<file path="config.mk">
export PLATFORM = asap7
export DESIGN_NAME = cache_arbiter_flat
export DESIGN_NICKNAME = d
export VERILOG_FILES = /design/src/rtl/cache_arbiter_if.sv /design/src/rtl/cache_arbiter.sv /design/src/flat_wrapper.sv
export SDC_FILE = /design/constraint.sdc
export NUM_CORES = 1
export LEC_CHECK = 0
export CORE_AREA = 1 1 45.8 46
export CORNER = BC
export DETAILED_ROUTE_END_ITERATION = 10
export DIE_AREA = 0 0 46.8 47
export DONT_BUFFER_PORTS = 1
export HOLD_SLACK_MARGIN = 3.0
export PLACE_DENSITY = 0.3
export SETUP_SLACK_MARGIN = 10.0
export SYNTH_ARGS = -nofsm -noshare
export SYNTH_HDL_FRONTEND = slang
export SYNTH_SLANG_ARGS = --single-unit
</file>
<file path="constraint.sdc">
# times in ps, capacitances in fF
create_clock -name clk -period 266 [get_ports clk]
set_clock_uncertainty 10 [all_clocks]
set_input_delay 79.8 -clock clk [delete_from_list [all_inputs] [get_ports clk]]
set_output_delay 79.8 -clock clk [all_outputs]
set_load 1 [all_outputs]
</file>
<file path="src/rtl/cache_arbiter_if.sv">
// Bundle between the two cache miss paths, the arbiter and the shared memory port.
// master is the arbiter's view (it owns the memory port); slave is the caches/memory side.
interface cache_arbiter_if #(
    parameter int ADDR_W = 32,
    parameter int LINE_W = 256
);
    logic              i_read;
    logic [ADDR_W-1:0] i_addr;
    logic [LINE_W-1:0] i_rdata;
    logic              i_resp;

    logic              d_read;
    logic              d_write;
    logic [ADDR_W-1:0] d_addr;
    logic [LINE_W-1:0] d_wdata;
    logic [LINE_W-1:0] d_rdata;
    logic              d_resp;

    logic              mem_read;
    logic              mem_write;
    logic [ADDR_W-1:0] mem_addr;
    logic [LINE_W-1:0] mem_wdata;
    logic [LINE_W-1:0] mem_rdata;
    logic              mem_resp;

    modport master (
        input  i_read, i_addr,
        output i_rdata, i_resp,
        input  d_read, d_write, d_addr, d_wdata,
        output d_rdata, d_resp,
        output mem_read, mem_write, mem_addr, mem_wdata,
        input  mem_rdata, mem_resp
    );

    modport slave (
        output i_read, i_addr,
        input  i_rdata, i_resp,
        output d_read, d_write, d_addr, d_wdata,
        input  d_rdata, d_resp,
        input  mem_read, mem_write, mem_addr, mem_wdata,
        output mem_rdata, mem_resp
    );
endinterface

</file>
<file path="src/rtl/cache_arbiter.sv">
// Serializes I-cache and D-cache line transactions onto one memory port,
// alternating ownership under contention so neither miss path starves.
module cache_arbiter #(
    parameter int ADDR_W = 32,
    parameter int LINE_W = 256
) (
    input  logic            clk,
    input  logic            rst,
    cache_arbiter_if.master bus
);
    typedef enum logic [1:0] {IDLE, SERVE_I, SERVE_D, DONE} state_t;

    state_t            state;
    logic              last_gnt_d;
    logic              op_write;
    logic              mem_read_q;
    logic              mem_write_q;
    logic              i_req;
    logic              d_req;
    logic              d_first;
    logic [ADDR_W-1:0] addr_sel;
    logic [LINE_W-1:0] wdata_sel;

    assign i_req = bus.i_read;
    assign d_req = bus.d_read | bus.d_write;
    // A tie goes to whichever side did not own the previous transaction.
    assign d_first = d_req && (!i_req || !last_gnt_d);

    always_ff @(posedge clk) begin
        if (!rst) begin
            state       <= IDLE;
            last_gnt_d  <= 1'b0;
            op_write    <= 1'b0;
            mem_read_q  <= 1'b0;
            mem_write_q <= 1'b0;
        end else begin
            case (state)
                IDLE: begin
                    if (d_first) begin
                        state       <= SERVE_D;
                        last_gnt_d  <= 1'b1;
                        op_write    <= bus.d_write;
                        mem_read_q  <= !bus.d_write;
                        mem_write_q <= bus.d_write;
                    end else if (i_req) begin
                        state       <= SERVE_I;
                        last_gnt_d  <= 1'b0;
                        op_write    <= 1'b0;
                        mem_read_q  <= 1'b1;
                        mem_write_q <= 1'b0;
                    end
                end
                SERVE_I, SERVE_D: begin
                    if (bus.mem_resp) begin
                        state       <= DONE;
                        mem_read_q  <= 1'b0;
                        mem_write_q <= 1'b0;
                    end
                end
                // One quiet cycle lets the finished requester drop its held request.
                DONE: begin
                    state    <= IDLE;
                    op_write <= 1'b0;
                end
                default: state <= IDLE;
            endcase
        end
    end

    always_comb begin
        addr_sel  = '0;
        wdata_sel = '0;
        case (state)
            SERVE_I: addr_sel = bus.i_addr;
            SERVE_D: begin
                addr_sel = bus.d_addr;
                if (op_write) wdata_sel = bus.d_wdata;
            end
            default: ;
        endcase
    end

    assign bus.mem_read  = mem_read_q;
    assign bus.mem_write = mem_write_q;
    assign bus.mem_addr  = addr_sel;
    assign bus.mem_wdata = wdata_sel;
    assign bus.i_rdata   = bus.mem_rdata;
    assign bus.d_rdata   = bus.mem_rdata;
    assign bus.i_resp    = (state == SERVE_I) && bus.mem_resp;
    assign bus.d_resp    = (state == SERVE_D) && bus.mem_resp;

    a_i_held:    assert property (@(posedge clk) disable iff (!rst) (state == SERVE_I) |-> bus.i_read);
    a_d_held:    assert property (@(posedge clk) disable iff (!rst) (state == SERVE_D) |-> (bus.d_read || bus.d_write));
    a_op_excl:   assert property (@(posedge clk) disable iff (!rst) !(mem_read_q && mem_write_q));
    a_resp_excl: assert property (@(posedge clk) disable iff (!rst) !(bus.i_resp && bus.d_resp));
endmodule

</file>
<file path="src/flat_wrapper.sv">
// flat-port wrapper written by rule: the top's interface ports become plain ports
module cache_arbiter_flat 
#(
    parameter int ADDR_W = 32,
    parameter int LINE_W = 256
)
  (clk, rst, bus_i_read, bus_i_addr, bus_i_rdata, bus_i_resp, bus_d_read, bus_d_write, bus_d_addr, bus_d_wdata, bus_d_rdata, bus_d_resp, bus_mem_read, bus_mem_write, bus_mem_addr, bus_mem_wdata, bus_mem_rdata, bus_mem_resp);
  cache_arbiter_if #(.ADDR_W(ADDR_W), .LINE_W(LINE_W)) bus_i ();
  input  logic clk;
  input  logic rst;
  input wire logic [$bits(bus_i.i_read)-1:0] bus_i_read;
  input wire logic [$bits(bus_i.i_addr)-1:0] bus_i_addr;
  output wire logic [$bits(bus_i.i_rdata)-1:0] bus_i_rdata;
  output wire logic [$bits(bus_i.i_resp)-1:0] bus_i_resp;
  input wire logic [$bits(bus_i.d_read)-1:0] bus_d_read;
  input wire logic [$bits(bus_i.d_write)-1:0] bus_d_write;
  input wire logic [$bits(bus_i.d_addr)-1:0] bus_d_addr;
  input wire logic [$bits(bus_i.d_wdata)-1:0] bus_d_wdata;
  output wire logic [$bits(bus_i.d_rdata)-1:0] bus_d_rdata;
  output wire logic [$bits(bus_i.d_resp)-1:0] bus_d_resp;
  output wire logic [$bits(bus_i.mem_read)-1:0] bus_mem_read;
  output wire logic [$bits(bus_i.mem_write)-1:0] bus_mem_write;
  output wire logic [$bits(bus_i.mem_addr)-1:0] bus_mem_addr;
  output wire logic [$bits(bus_i.mem_wdata)-1:0] bus_mem_wdata;
  input wire logic [$bits(bus_i.mem_rdata)-1:0] bus_mem_rdata;
  input wire logic [$bits(bus_i.mem_resp)-1:0] bus_mem_resp;
  assign bus_i.i_read = bus_i_read;
  assign bus_i.i_addr = bus_i_addr;
  assign bus_i_rdata = bus_i.i_rdata;
  assign bus_i_resp = bus_i.i_resp;
  assign bus_i.d_read = bus_d_read;
  assign bus_i.d_write = bus_d_write;
  assign bus_i.d_addr = bus_d_addr;
  assign bus_i.d_wdata = bus_d_wdata;
  assign bus_d_rdata = bus_i.d_rdata;
  assign bus_d_resp = bus_i.d_resp;
  assign bus_mem_read = bus_i.mem_read;
  assign bus_mem_write = bus_i.mem_write;
  assign bus_mem_addr = bus_i.mem_addr;
  assign bus_mem_wdata = bus_i.mem_wdata;
  assign bus_i.mem_rdata = bus_mem_rdata;
  assign bus_i.mem_resp = bus_mem_resp;
  cache_arbiter #(.ADDR_W(ADDR_W), .LINE_W(LINE_W)) u_core (.clk(clk), .rst(rst), .bus(bus_i));
endmodule
</file>
# Word level (Yosys, flattened, before mapping)
# Index checks and enable logic that the tools add are counted.
[classes]
n_addsub = 0
mul = 0
n_div = 0
n_lt_le_gt_ge = 0
n_eq_ne = 5
shift = 0
mux = 16
n_bitwise = 1
n_reduce_logical = 16
[op_table]
columns = ["operator", "count"]
rows = [
  ["$mux W256", 2],
  ["$pmux W32 S2", 1],
  ["$mux W1", 6],
  ["$mux W2", 3],
  ["$pmux W1 S2", 3],
  ["$pmux W2 S3", 1],
  ["$reduce_and A2 Y1", 3],
  ["$reduce_bool A2 Y1", 3],
  ["$eq A2 B2 Y1 const B", 2],
  ["$logic_and A1 B1 Y1", 3],
  ["$logic_not A1 Y1", 3],
  ["$ne A3 B2 Y1 const B", 1],
  ["$reduce_and A3 Y1", 1],
  ["$eq A2 B1 Y1 const B", 1],
  ["$logic_not A2 Y1", 1],
  ["$ne A2 B2 Y1 const B", 1],
  ["$reduce_or A2 Y1", 1],
  ["$logic_or A1 B1 Y1", 1],
  ["$or A1 B1 Y1", 1],
]
[word_totals]
register_bits = 6
latch_bits = 0
mem_bits_rw = 0
mem_bits_ro = 0
input_bits = 582
out_inout_bits = 804
word_cells = 43
n_memories = 0

# Logic depth before layout (Yosys ltp)
# Gate-level depths: netlist of the first run.
[depth]
depth_word = 5
mapped_depth = 6
mapped_depth_nobuf = 3

# Worst setup path before layout of the first run
# No wires, ideal clock.
[synth_path]
path_kind = "reg2out"
from = "register u_core.state[1]"
to = "output bus_mem_wdata[35]"
arrival_ps = 135.1
t_required_ps = 176.2
slack_ps = 41.1
stages_incl_launch_ff = 7
path_buffers = 3
cell_sequence = "DFFHQNx1 BUFx6f INVx5 AND3x4 BUFx12f BUFx6f AND2x4"
[synth_between]
elab_chain_len = 2
[synth_rtl]
columns = ["element", "line_no", "rtl"]
rows = [
  ["start, declared", "cache_arbiter.sv:13", "state_t state;"],
  ["start signal, assigned", "cache_arbiter.sv:31", "state <= IDLE;"],
  ["start signal, assigned", "cache_arbiter.sv:40", "state <= SERVE_D;"],
  ["start signal, assigned", "cache_arbiter.sv:46", "state <= SERVE_I;"],
  ["$eq A2 B2 Y1", "cache_arbiter.sv:73", "case (state)"],
  ["$mux W256", "cache_arbiter.sv:73", ""],
  ["end, declared", "flat_wrapper.sv:24", "output wire logic [$bits(bus_i.mem_wdata)-1:0] bus_mem_wdata;"],
]
# No other way between the ends.

# Final worst setup path of the first run
[layout_path]
from = "register u_core.state[1]"
to = "output bus_mem_wdata[213]"
# The elaborated chain is that of the path after synthesis.

==> out/results.txt, run 1 <==
run status - finished with violations
failing checks - setup timing
hold slack - 38.6 ps
CTS H-tree depth - 1
Pre-antenna DRT Iters - 4
Layout Area Growth over Synthesis - -14.6%
Net Sw Frac - 42.2%
Sink Count - 6
die area - 2200 um2
crit path capture type - primary output
Worst Setup Start Kind - flop
post-DR vias/cell - 6.60
via count - 5,251
synth unique cells - 24
Starting DRT DRC Count - 193
max cap viols - 0
#FFs+latches synth - 6
Clock transition at path regs - 5 ps
first-pass GRT wire length - 14.6 mm
dpl hpwl - 13.1 mm
io pins - 1,386
Cells after Synth - 880
Critical Path AT - 194 ps
Worst Path Required - 176 ps
Die H - 47 um
drt total wl - 13.6 mm
Syn. warnings - 1
antenna-violating nets left - 0
worst-margin pin slew - 33.4 ps
most common cell after layout, fill and taps aside - AND2x4
GPL Wtd Cong - 0.607
syn avg cell area - 0.0890 um2
Core Region - 2010 um2
Seq/Total Area, Yosys - 2.23%
Clock Latency Late Sink - 27 ps
Slew Viols, Final - 0
largest net degree at the start of global routing - 34
share of layout cells above drive strength 1 - 87.1%
Clk pwr share - 13.5%
starting density of the core - 3.90%
Wirelength per Cell - 17.1 um
fin crit share - 107%
Peak VDD IR - 0.00332 V
P_sw - 0.388 mW
final setup vio count - 246
syn nets - 1,462
Clock Path Buffers - 2
RSZ-0062 raised after global routing - true
Leak - 57.2 nW
final-report hold violation count - 0
CTS Hold Bufs - 0
DRC - 0
die width - 46.8 um
Post-Syn Area - 78.3 um2
combinational share of power - 78.9%
fmax - 3.52 GHz
Rel. slew slack - 89.6%
Total GRT Usage - 7.04%
Hold Crit Class - reg2reg
WS Path Type - reg2out
Placement Rows - 166
final worst slack - -17.8 ps
Final min period - 284 ps
Layout Nets - 964
GRT Residual Overflow - 0
worst-path maximum fanout - 7
Cell Pwr Density - 13,700 nW/um2
Power Internal - 0.531 mW
# port buffers - 0
number of global-route vias before repair - 4,741
clk root buf - BUFx16f
Ant. Diodes - 0
most frequent cells in the layout - AND2x4 (207), AND2x2 (52), BUFx12f (22), AO22x1 (19), AO22x2 (14)
CTS tree - done
TritonCTS buffer count - 3
sequential share of power - 7.6%
sum of negative setup slack - -2177 ps
[stage by stage]
step / total power, mW / setup slack (ps) / utilization [%] / area, um2 / std cells
6_report: 0.919 / -17.8 / 3.34 / 66.9 / 796
5_1_grt: 0.973 / -27.3 / 3.34 / 66.9 / 796
4_1_cts: 0.874 / -14.6 / 3.03 / 60.8 / 784
3_5_place_dp: 0.618 / 6.33 / 2.49 / 49.9 / 766
3_3_place_gp: 0.620 / 6.80 / 2.49 / 49.9 / 766
2_1_floorplan: 0.711 / 41.1 / - / 78.3 / 880
[worst paths after layout]
check	slack [ps]	depth (start not counted)	startpoint	end
worst min register to register	39	2	u_core.last_gnt_d	u_core.last_gnt_d
worst min-delay path	39	2	u_core.last_gnt_d	u_core.last_gnt_d
worst max-delay path	-18	7	u_core.state[1]	bus_mem_wdata[213]
worst max register to register	104	5	u_core.state[0]	u_core.bus.mem_read
[cell families (layout without fill, tap and decap cells)]
family	after synthesis	count (layout)	share of synthesized area [%]
DFF	6	6	2.23
AOI/OAI and AO/OA	47	47	7.84
and+or+nand+nor	267	268	34.5
xor gates and xnor gates	1	1	0.205
buffers and inverters	559	58	55.2
[per-layer routing]
layer	global-route usage [%]	wire length [um]
M4	15.6	5290
M5	12.2	3990
M7	0	8
M3	5.51	2480
M6	1.93	411
M2	3.79	1430
[repair_timing]
action | in CTS | in global routing
endpoints found under the hold margin | 0 | 0
endpoints found under the setup margin | 280 | 281
setup buffers | 6 | 7
gates resized for setup | 153 | 87
cloned | 9 | 6
pin swaps | 16 | 16
[layout make-up]
class | instances | area (um2)
Inverter | 11 | 0.554
Tap cell | 416 | 12.1
Timing Repair Buffer | 44 | 9.21
Fill cell | 6761 | 1940
Sequential cell | 6 | 1.75
Multi-Input combinational cell | 316 | 42.3
Clock buffer | 3 | 0.962
[synthesized netlist by cell type (all sizes together)]
master	instances	area share, %
AO21	2	0.22
NOR2	1	0.11
BUF	548	55
AOI221	1	0.26
AO32	1	0.15
AO221	1	0.19
XOR2	1	0.20
OA21	4	0.52
AOI21	1	0.15
DFFHQN	6	2.2
AOI211	3	0.67
AND2	260	34
AO22	33	5.5
NAND2	2	0.22
AND3	3	0.48
OR3	1	0.11
INV	11	0.69
OA211	1	0.15
[sequential cells by signal, summed over array words and instances, names as in the netlist]
name,flops
u_core.op_write,1
u_core.state,2
u_core.last_gnt_d,1
u_core.bus.mem_read,1
u_core.bus.mem_write,1
[worst max-delay path: stages, from the launching register on]
cell and delay (ps):
DFFHQNx1 45, INVx5 8, AND3x4 25, BUFx6f 17
BUFx12f 13, BUFx6f 17, BUFx12f 13, AND2x4 16
[power by group through the flow]
stage               sequential (mW)  clock (mW)  combinational, mW
global route                 0.0708       0.127              0.775
CTS                          0.0693       0.124              0.681
detailed placement           0.0698           0              0.549
global placement             0.0700           0              0.550
finish                       0.0698       0.124              0.725
floorplan                    0.0652           0              0.645
(Power assumes the default switching activity.)
==> inputs of run 2 (changes only) <==
--- a/config.mk
+++ b/config.mk
@@ -7,6 +7,8 @@
 export LEC_CHECK = 0
 export CORE_AREA = 1 1 45.8 46
 export CORNER = BC
+export CTS_BUF_LIST = BUFx2_ASAP7_75t_R
+export CTS_CLUSTER_SIZE = 24
 export DETAILED_ROUTE_END_ITERATION = 10
 export DIE_AREA = 0 0 46.8 47
 export DONT_BUFFER_PORTS = 1
==> constraint.sdc (replaced) <==
# times in ps, capacitances in fF
create_clock -name clk -period 266 [get_ports clk]
set_clock_uncertainty 10 [all_clocks]
set_input_delay 26.6 -clock clk [delete_from_list [all_inputs] [get_ports clk]]
set_output_delay 26.6 -clock clk [all_outputs]
set_load 1 [all_outputs]
==> run 2 against run 1 <==
Sequential power is 2% lower. Core utilization down 0.84 points. Global-route usage fell by 0.075 points. Total power fell by 33%. The run now ends clean. Cell count decreased by 3.4%. Combinational power decreased by 29%. Hold slack got worse by 32 ps.
==> out/results.txt, run 2 (same netlist as run 1, synthesis figures left out) <==
run status - completed
Critical Path AT - 206 ps
Leak - 33.0 nW
final-report hold violation count - 0
worst reg-to-reg path cell count - 4
fill count - 6,760
GRT Residual Overflow - 0
Slew Viols, Final - 0
Rel. slew slack - 79.4%
worst hold endpoint - u_core.op_write
CTS H-tree depth - 1
sum of negative setup slack - 0 ps
# port buffers - 0
Peak VDD IR - 0.00237 V
most common cell after layout, fill and taps aside - AND2x2
post-DR vias/cell - 6.66
Sequential cell area - 1.75 um2
drt total wl - 13.4 mm
Ant. Diodes - 0
worst-margin pin slew - 65.8 ps
GPL Wtd Cong - 0.614
crit-path max cell delay - 47 ps
number of global-route vias before repair - 4,665
Clock transition at path regs - 10 ps
clk root buf - BUFx2
dpl hpwl - 13.1 mm
Core Region - 2010 um2
Cell Pwr Density - 12,200 nW/um2
worst reg2reg path endpoint - u_core.bus.mem_read
RSZ-0062 raised after global routing - false
Hold Crit Depth - 2
Layout Nets - 937
Die H - 47 um
Pre-antenna DRT Iters - 4
antenna-violating nets left - 0
most frequent cells in the layout - AND2x2 (199), AND2x4 (61), AO22x1 (33), INVx1 (10), BUFx3 (9)
Worst Path Required - 229 ps
cell breakdown of the critical path - INVx5 > AND3x4 > BUFx6f > BUFx10 > AND2x2
max reg flops - 2
Final min period - 242 ps
first-pass GRT wire length - 14.4 mm
Wirelength per Cell - 17.4 um
Layout Area Growth over Synthesis - -36.2%
via count - 5,124
Starting DRT DRC Count - 174
non-filler cells, final - 769
crit path capture type - primary output
DRC - 0
Power Total - 0.612 mW
largest net degree at the start of global routing - 41
area occupied by multi-input gates - 33.3 um2
Clock Path Buffers - 2
min-delay src - rst
Worst path slowest cell - DFFHQNx1
fin crit share - 91.1%
TritonCTS buffer count - 3
io pins - 1,386
Post-Place Cells - 764
die area - 2200 um2
Hold Crit Class - in2reg
Util after Layout - 2.49%
Sink Count - 6
Worst Setup Start Kind - flop
Total GRT Usage - 6.96%
Reg-to-Reg Start - u_core.state[1]
starting density of the core - 3.90%
WS Path Type - reg2out
max cap viols - 0
Clock Latency Late Sink - 27 ps
CTS tree - done
share of layout cells above drive strength 1 - 81.9%
Placement Rows - 166
die width - 46.8 um
worst-path maximum fanout - 40
fmax - 4.13 GHz
Biggest register - u_core.state
r2r setup slk - 107 ps
final setup vio count - 0
## run 2: metal layers
| metal | track usage, % | wire length (um) |
|---|---|---|
| M7 | 0 | 7 |
| M6 | 1.72 | 347 |
| M5 | 12.1 | 3960 |
| M4 | 15.0 | 5130 |
| M3 | 5.44 | 2410 |
| M2 | 4.25 | 1560 |
## run 2: power breakdown
group	switching (mW)	leakage [nW]	internal [mW]
Combinational	0.303	31.9	0.212
Sequential	0.0105	0.964	0.0578
Clock	0.0127	0.130	0.0150
## run 2: cell type report
type	instances	share of cell area, %
Multi-Input combinational cell	315	66.7
Tap cell	416	24.3
Timing Repair Buffer	18	4.03
Sequential cell	6	3.50
Inverter	11	1.08
Clock buffer	3	0.438
## run 2: what timing repair did
action / CTS / global route
hold buffers: 2 / 0
setup buffers: 0 / 0
resized for setup: 0 / 1
setup endpoints to repair: 0 / 1
hold endpoints to repair: 6 / 0
## run 2: worst max-delay path: cells and delay by family, from the launching register on
kind / cells / cell delay, ps
buffers and inverters: 3 / 55
and+or+nand+nor: 2 / 51
DFF: 1 / 47
## run 2: worst max-delay path by stage
| stage | startpoint | endpoint | slack (ps) | depth (start not counted) |
|---|---|---|---|---|
| global placement | u_core.state[1] | bus_mem_wdata[12] | 57 | 5 |
| detailed placement | u_core.state[1] | bus_mem_wdata[0] | 56 | 5 |
| floorplan | u_core.state[1] | bus_mem_wdata[35] | 94 | 6 |
| finish | u_core.state[1] | bus_mem_wdata[90] | 24 | 5 |
| global route | u_core.state[1] | bus_mem_wdata[90] | 11 | 5 |
| CTS | u_core.state[1] | bus_mem_wdata[0] | 25 | 5 |
## run 2: stage by stage
stage	setup slack [ps]	area, um2	hold slack, ps
after floorplan	94.3	78.3	16.8
after global routing	11.3	50.0	6.94
after global placement	56.6	49.6	19.6
after detailed placement	55.5	49.6	19.5
final	23.6	50.0	6.92
after CTS	24.8	49.9	6.64
==> inputs of run 3 (changes only) <==
--- a/config.mk
+++ b/config.mk
@@ -12,7 +12,7 @@
 export DETAILED_ROUTE_END_ITERATION = 10
 export DIE_AREA = 0 0 46.8 47
 export DONT_BUFFER_PORTS = 1
-export HOLD_SLACK_MARGIN = 3.0
+export HOLD_SLACK_MARGIN = 12.0
 export PLACE_DENSITY = 0.3
 export SETUP_SLACK_MARGIN = 10.0
 export SYNTH_ARGS = -nofsm -noshare
==> run 3 against run 2 <==
Clock power is essentially flat. Sequential power about the same. Critical path depth is the same. Non-clock buffer count grew 3.
==> out/results.txt, run 3 (same netlist as run 1, synthesis figures left out) <==
run status - completed
most used cell, CP - BUFx6f
Die H - 47 um
GPL Wtd Cong - 0.614
dpl hpwl - 13.1 mm
io pins - 1,386
Rel. slew slack - 79.4%
die width - 46.8 um
Clock Latency Late Sink - 27 ps
Clock Path Buffers - 2
Reg-to-Reg Start - u_core.state[1]
max reg flops - 2
RSZ-0062 raised after global routing - false
post-DR vias/cell - 6.66
clk root buf - BUFx2
Core Region - 2010 um2
Leak - 33.1 nW
most common cell after layout, fill and taps aside - AND2x2
Sink Count - 6
sum of negative setup slack - 0 ps
worst-margin pin slew - 65.9 ps
Worst Path Required - 229 ps
crit path capture type - primary output
Pre-antenna DRT Iters - 4
crit-path max cell delay - 46 ps
Slew Viols, Final - 0
WS Path Type - reg2out
Placement Rows - 166
fmax - 4.16 GHz
fin crit share - 90.4%
cell breakdown of the critical path - INVx5 > AND3x4 > BUFx6f > BUFx6f > AND2x2
drt total wl - 13.4 mm
Cell Pwr Density - 12,200 nW/um2
starting density of the core - 3.90%
worst hold endpoint - u_core.bus.mem_read
worst reg-to-reg path cell count - 5
Clock transition at path regs - 9 ps
final-report hold violation count - 0
via count - 5,144
Layout Nets - 940
Ant. Diodes - 0
Total GRT Usage - 6.97%
Final min period - 240 ps
die area - 2200 um2
antenna-violating nets left - 0
largest net degree at the start of global routing - 41
Worst path slowest cell - DFFHQNx1
TritonCTS buffer count - 3
number of global-route vias before repair - 4,679
Wirelength per Cell - 17.4 um
final setup vio count - 0
r2r setup slk - 94 ps
min-delay src - bus_mem_resp
Hold Crit Class - in2reg
worst-path maximum fanout - 33
# port buffers - 0
Biggest register - u_core.state
first-pass GRT wire length - 14.4 mm
Starting DRT DRC Count - 167
CP delay by family, top - buffers and inverters
CTS tree - done
Crit path buffers/inverters - 3
share of layout cells above drive strength 1 - 82.0%
Peak VDD IR - 0.00238 V
Critical Path AT - 204 ps
most frequent cells in the layout - AND2x2 (199), AND2x4 (61), AO22x1 (33), INVx1 (10), BUFx3 (9)
Hold Crit Depth - 2
worst reg2reg path endpoint - u_core.bus.mem_write
GRT Residual Overflow - 0
CTS H-tree depth - 1
Layout Area Growth over Synthesis - -35.9%
Util after Layout - 2.50%
DRC - 0
Worst Setup Start Kind - flop
max cap viols - 0
## run 3: changes by cell type in the layout (fill, tap and decap cells not counted)
cell / previous run / this run
BUFx2: 5 / 8
## run 3: per-stage QoR
step / total power, mW / cell area [um2] / setup slack [ps] / hold WS, ps / instances
after floorplan: 0.711 / 78.3 / 94.3 / 16.8 / 880
after global placement: 0.615 / 49.6 / 56.6 / 19.6 / 764
after detailed placement: 0.613 / 49.6 / 55.5 / 19.5 / 764
after CTS: 0.646 / 50.1 / 24.8 / 14.4 / 772
after global routing: 0.661 / 50.2 / 11.3 / 21.0 / 772
final: 0.615 / 50.2 / 25.6 / 14.6 / 772
## run 3: how the worst max path moves through the flow
stage / startpoint / endpoint / slack, ps / cells after the start
after CTS: u_core.state[1] / bus_mem_wdata[0] / 25 / 5
after global placement: u_core.state[1] / bus_mem_wdata[12] / 57 / 5
after global routing: u_core.state[1] / bus_mem_wdata[90] / 11 / 5
final: u_core.state[1] / bus_mem_wdata[12] / 26 / 5
after detailed placement: u_core.state[1] / bus_mem_wdata[0] / 56 / 5
after floorplan: u_core.state[1] / bus_mem_wdata[35] / 94 / 6
## run 3: repair_timing
item	4_1_cts	5_1_grt
hold endpoints to repair	6	0
resized for setup	0	1
hold buffers	5	0
endpoints found under the setup margin	0	1
setup buffers	0	0
## run 3: area by class of cell
cell class	instances	area [um2]
fillers	6759	1960
multi-input cells	315	33.3
well taps	416	12.1
repair buffers	21	2.23
flip-flops and latches	6	1.75
inverters	11	0.539
clock buffers	3	0.219
## run 3: per-layer routing
metal	vias to the layer above	wire [um]	global-route usage (%)
M7	-	7	0
M2	1674	1560	4.25
M3	1090	2400	5.44
M6	34	348	1.72
M1	1127	-	-
M4	988	5130	15.0
M5	231	3970	12.1
## run 3: power by group
part	total (mW)	leakage [nW]	switching (mW)	internal (mW)
sequential	0.0683	0.964	0.0105	0.0578
combinational	0.519	32.0	0.304	0.214
clock	0.0277	0.130	0.0128	0.0150
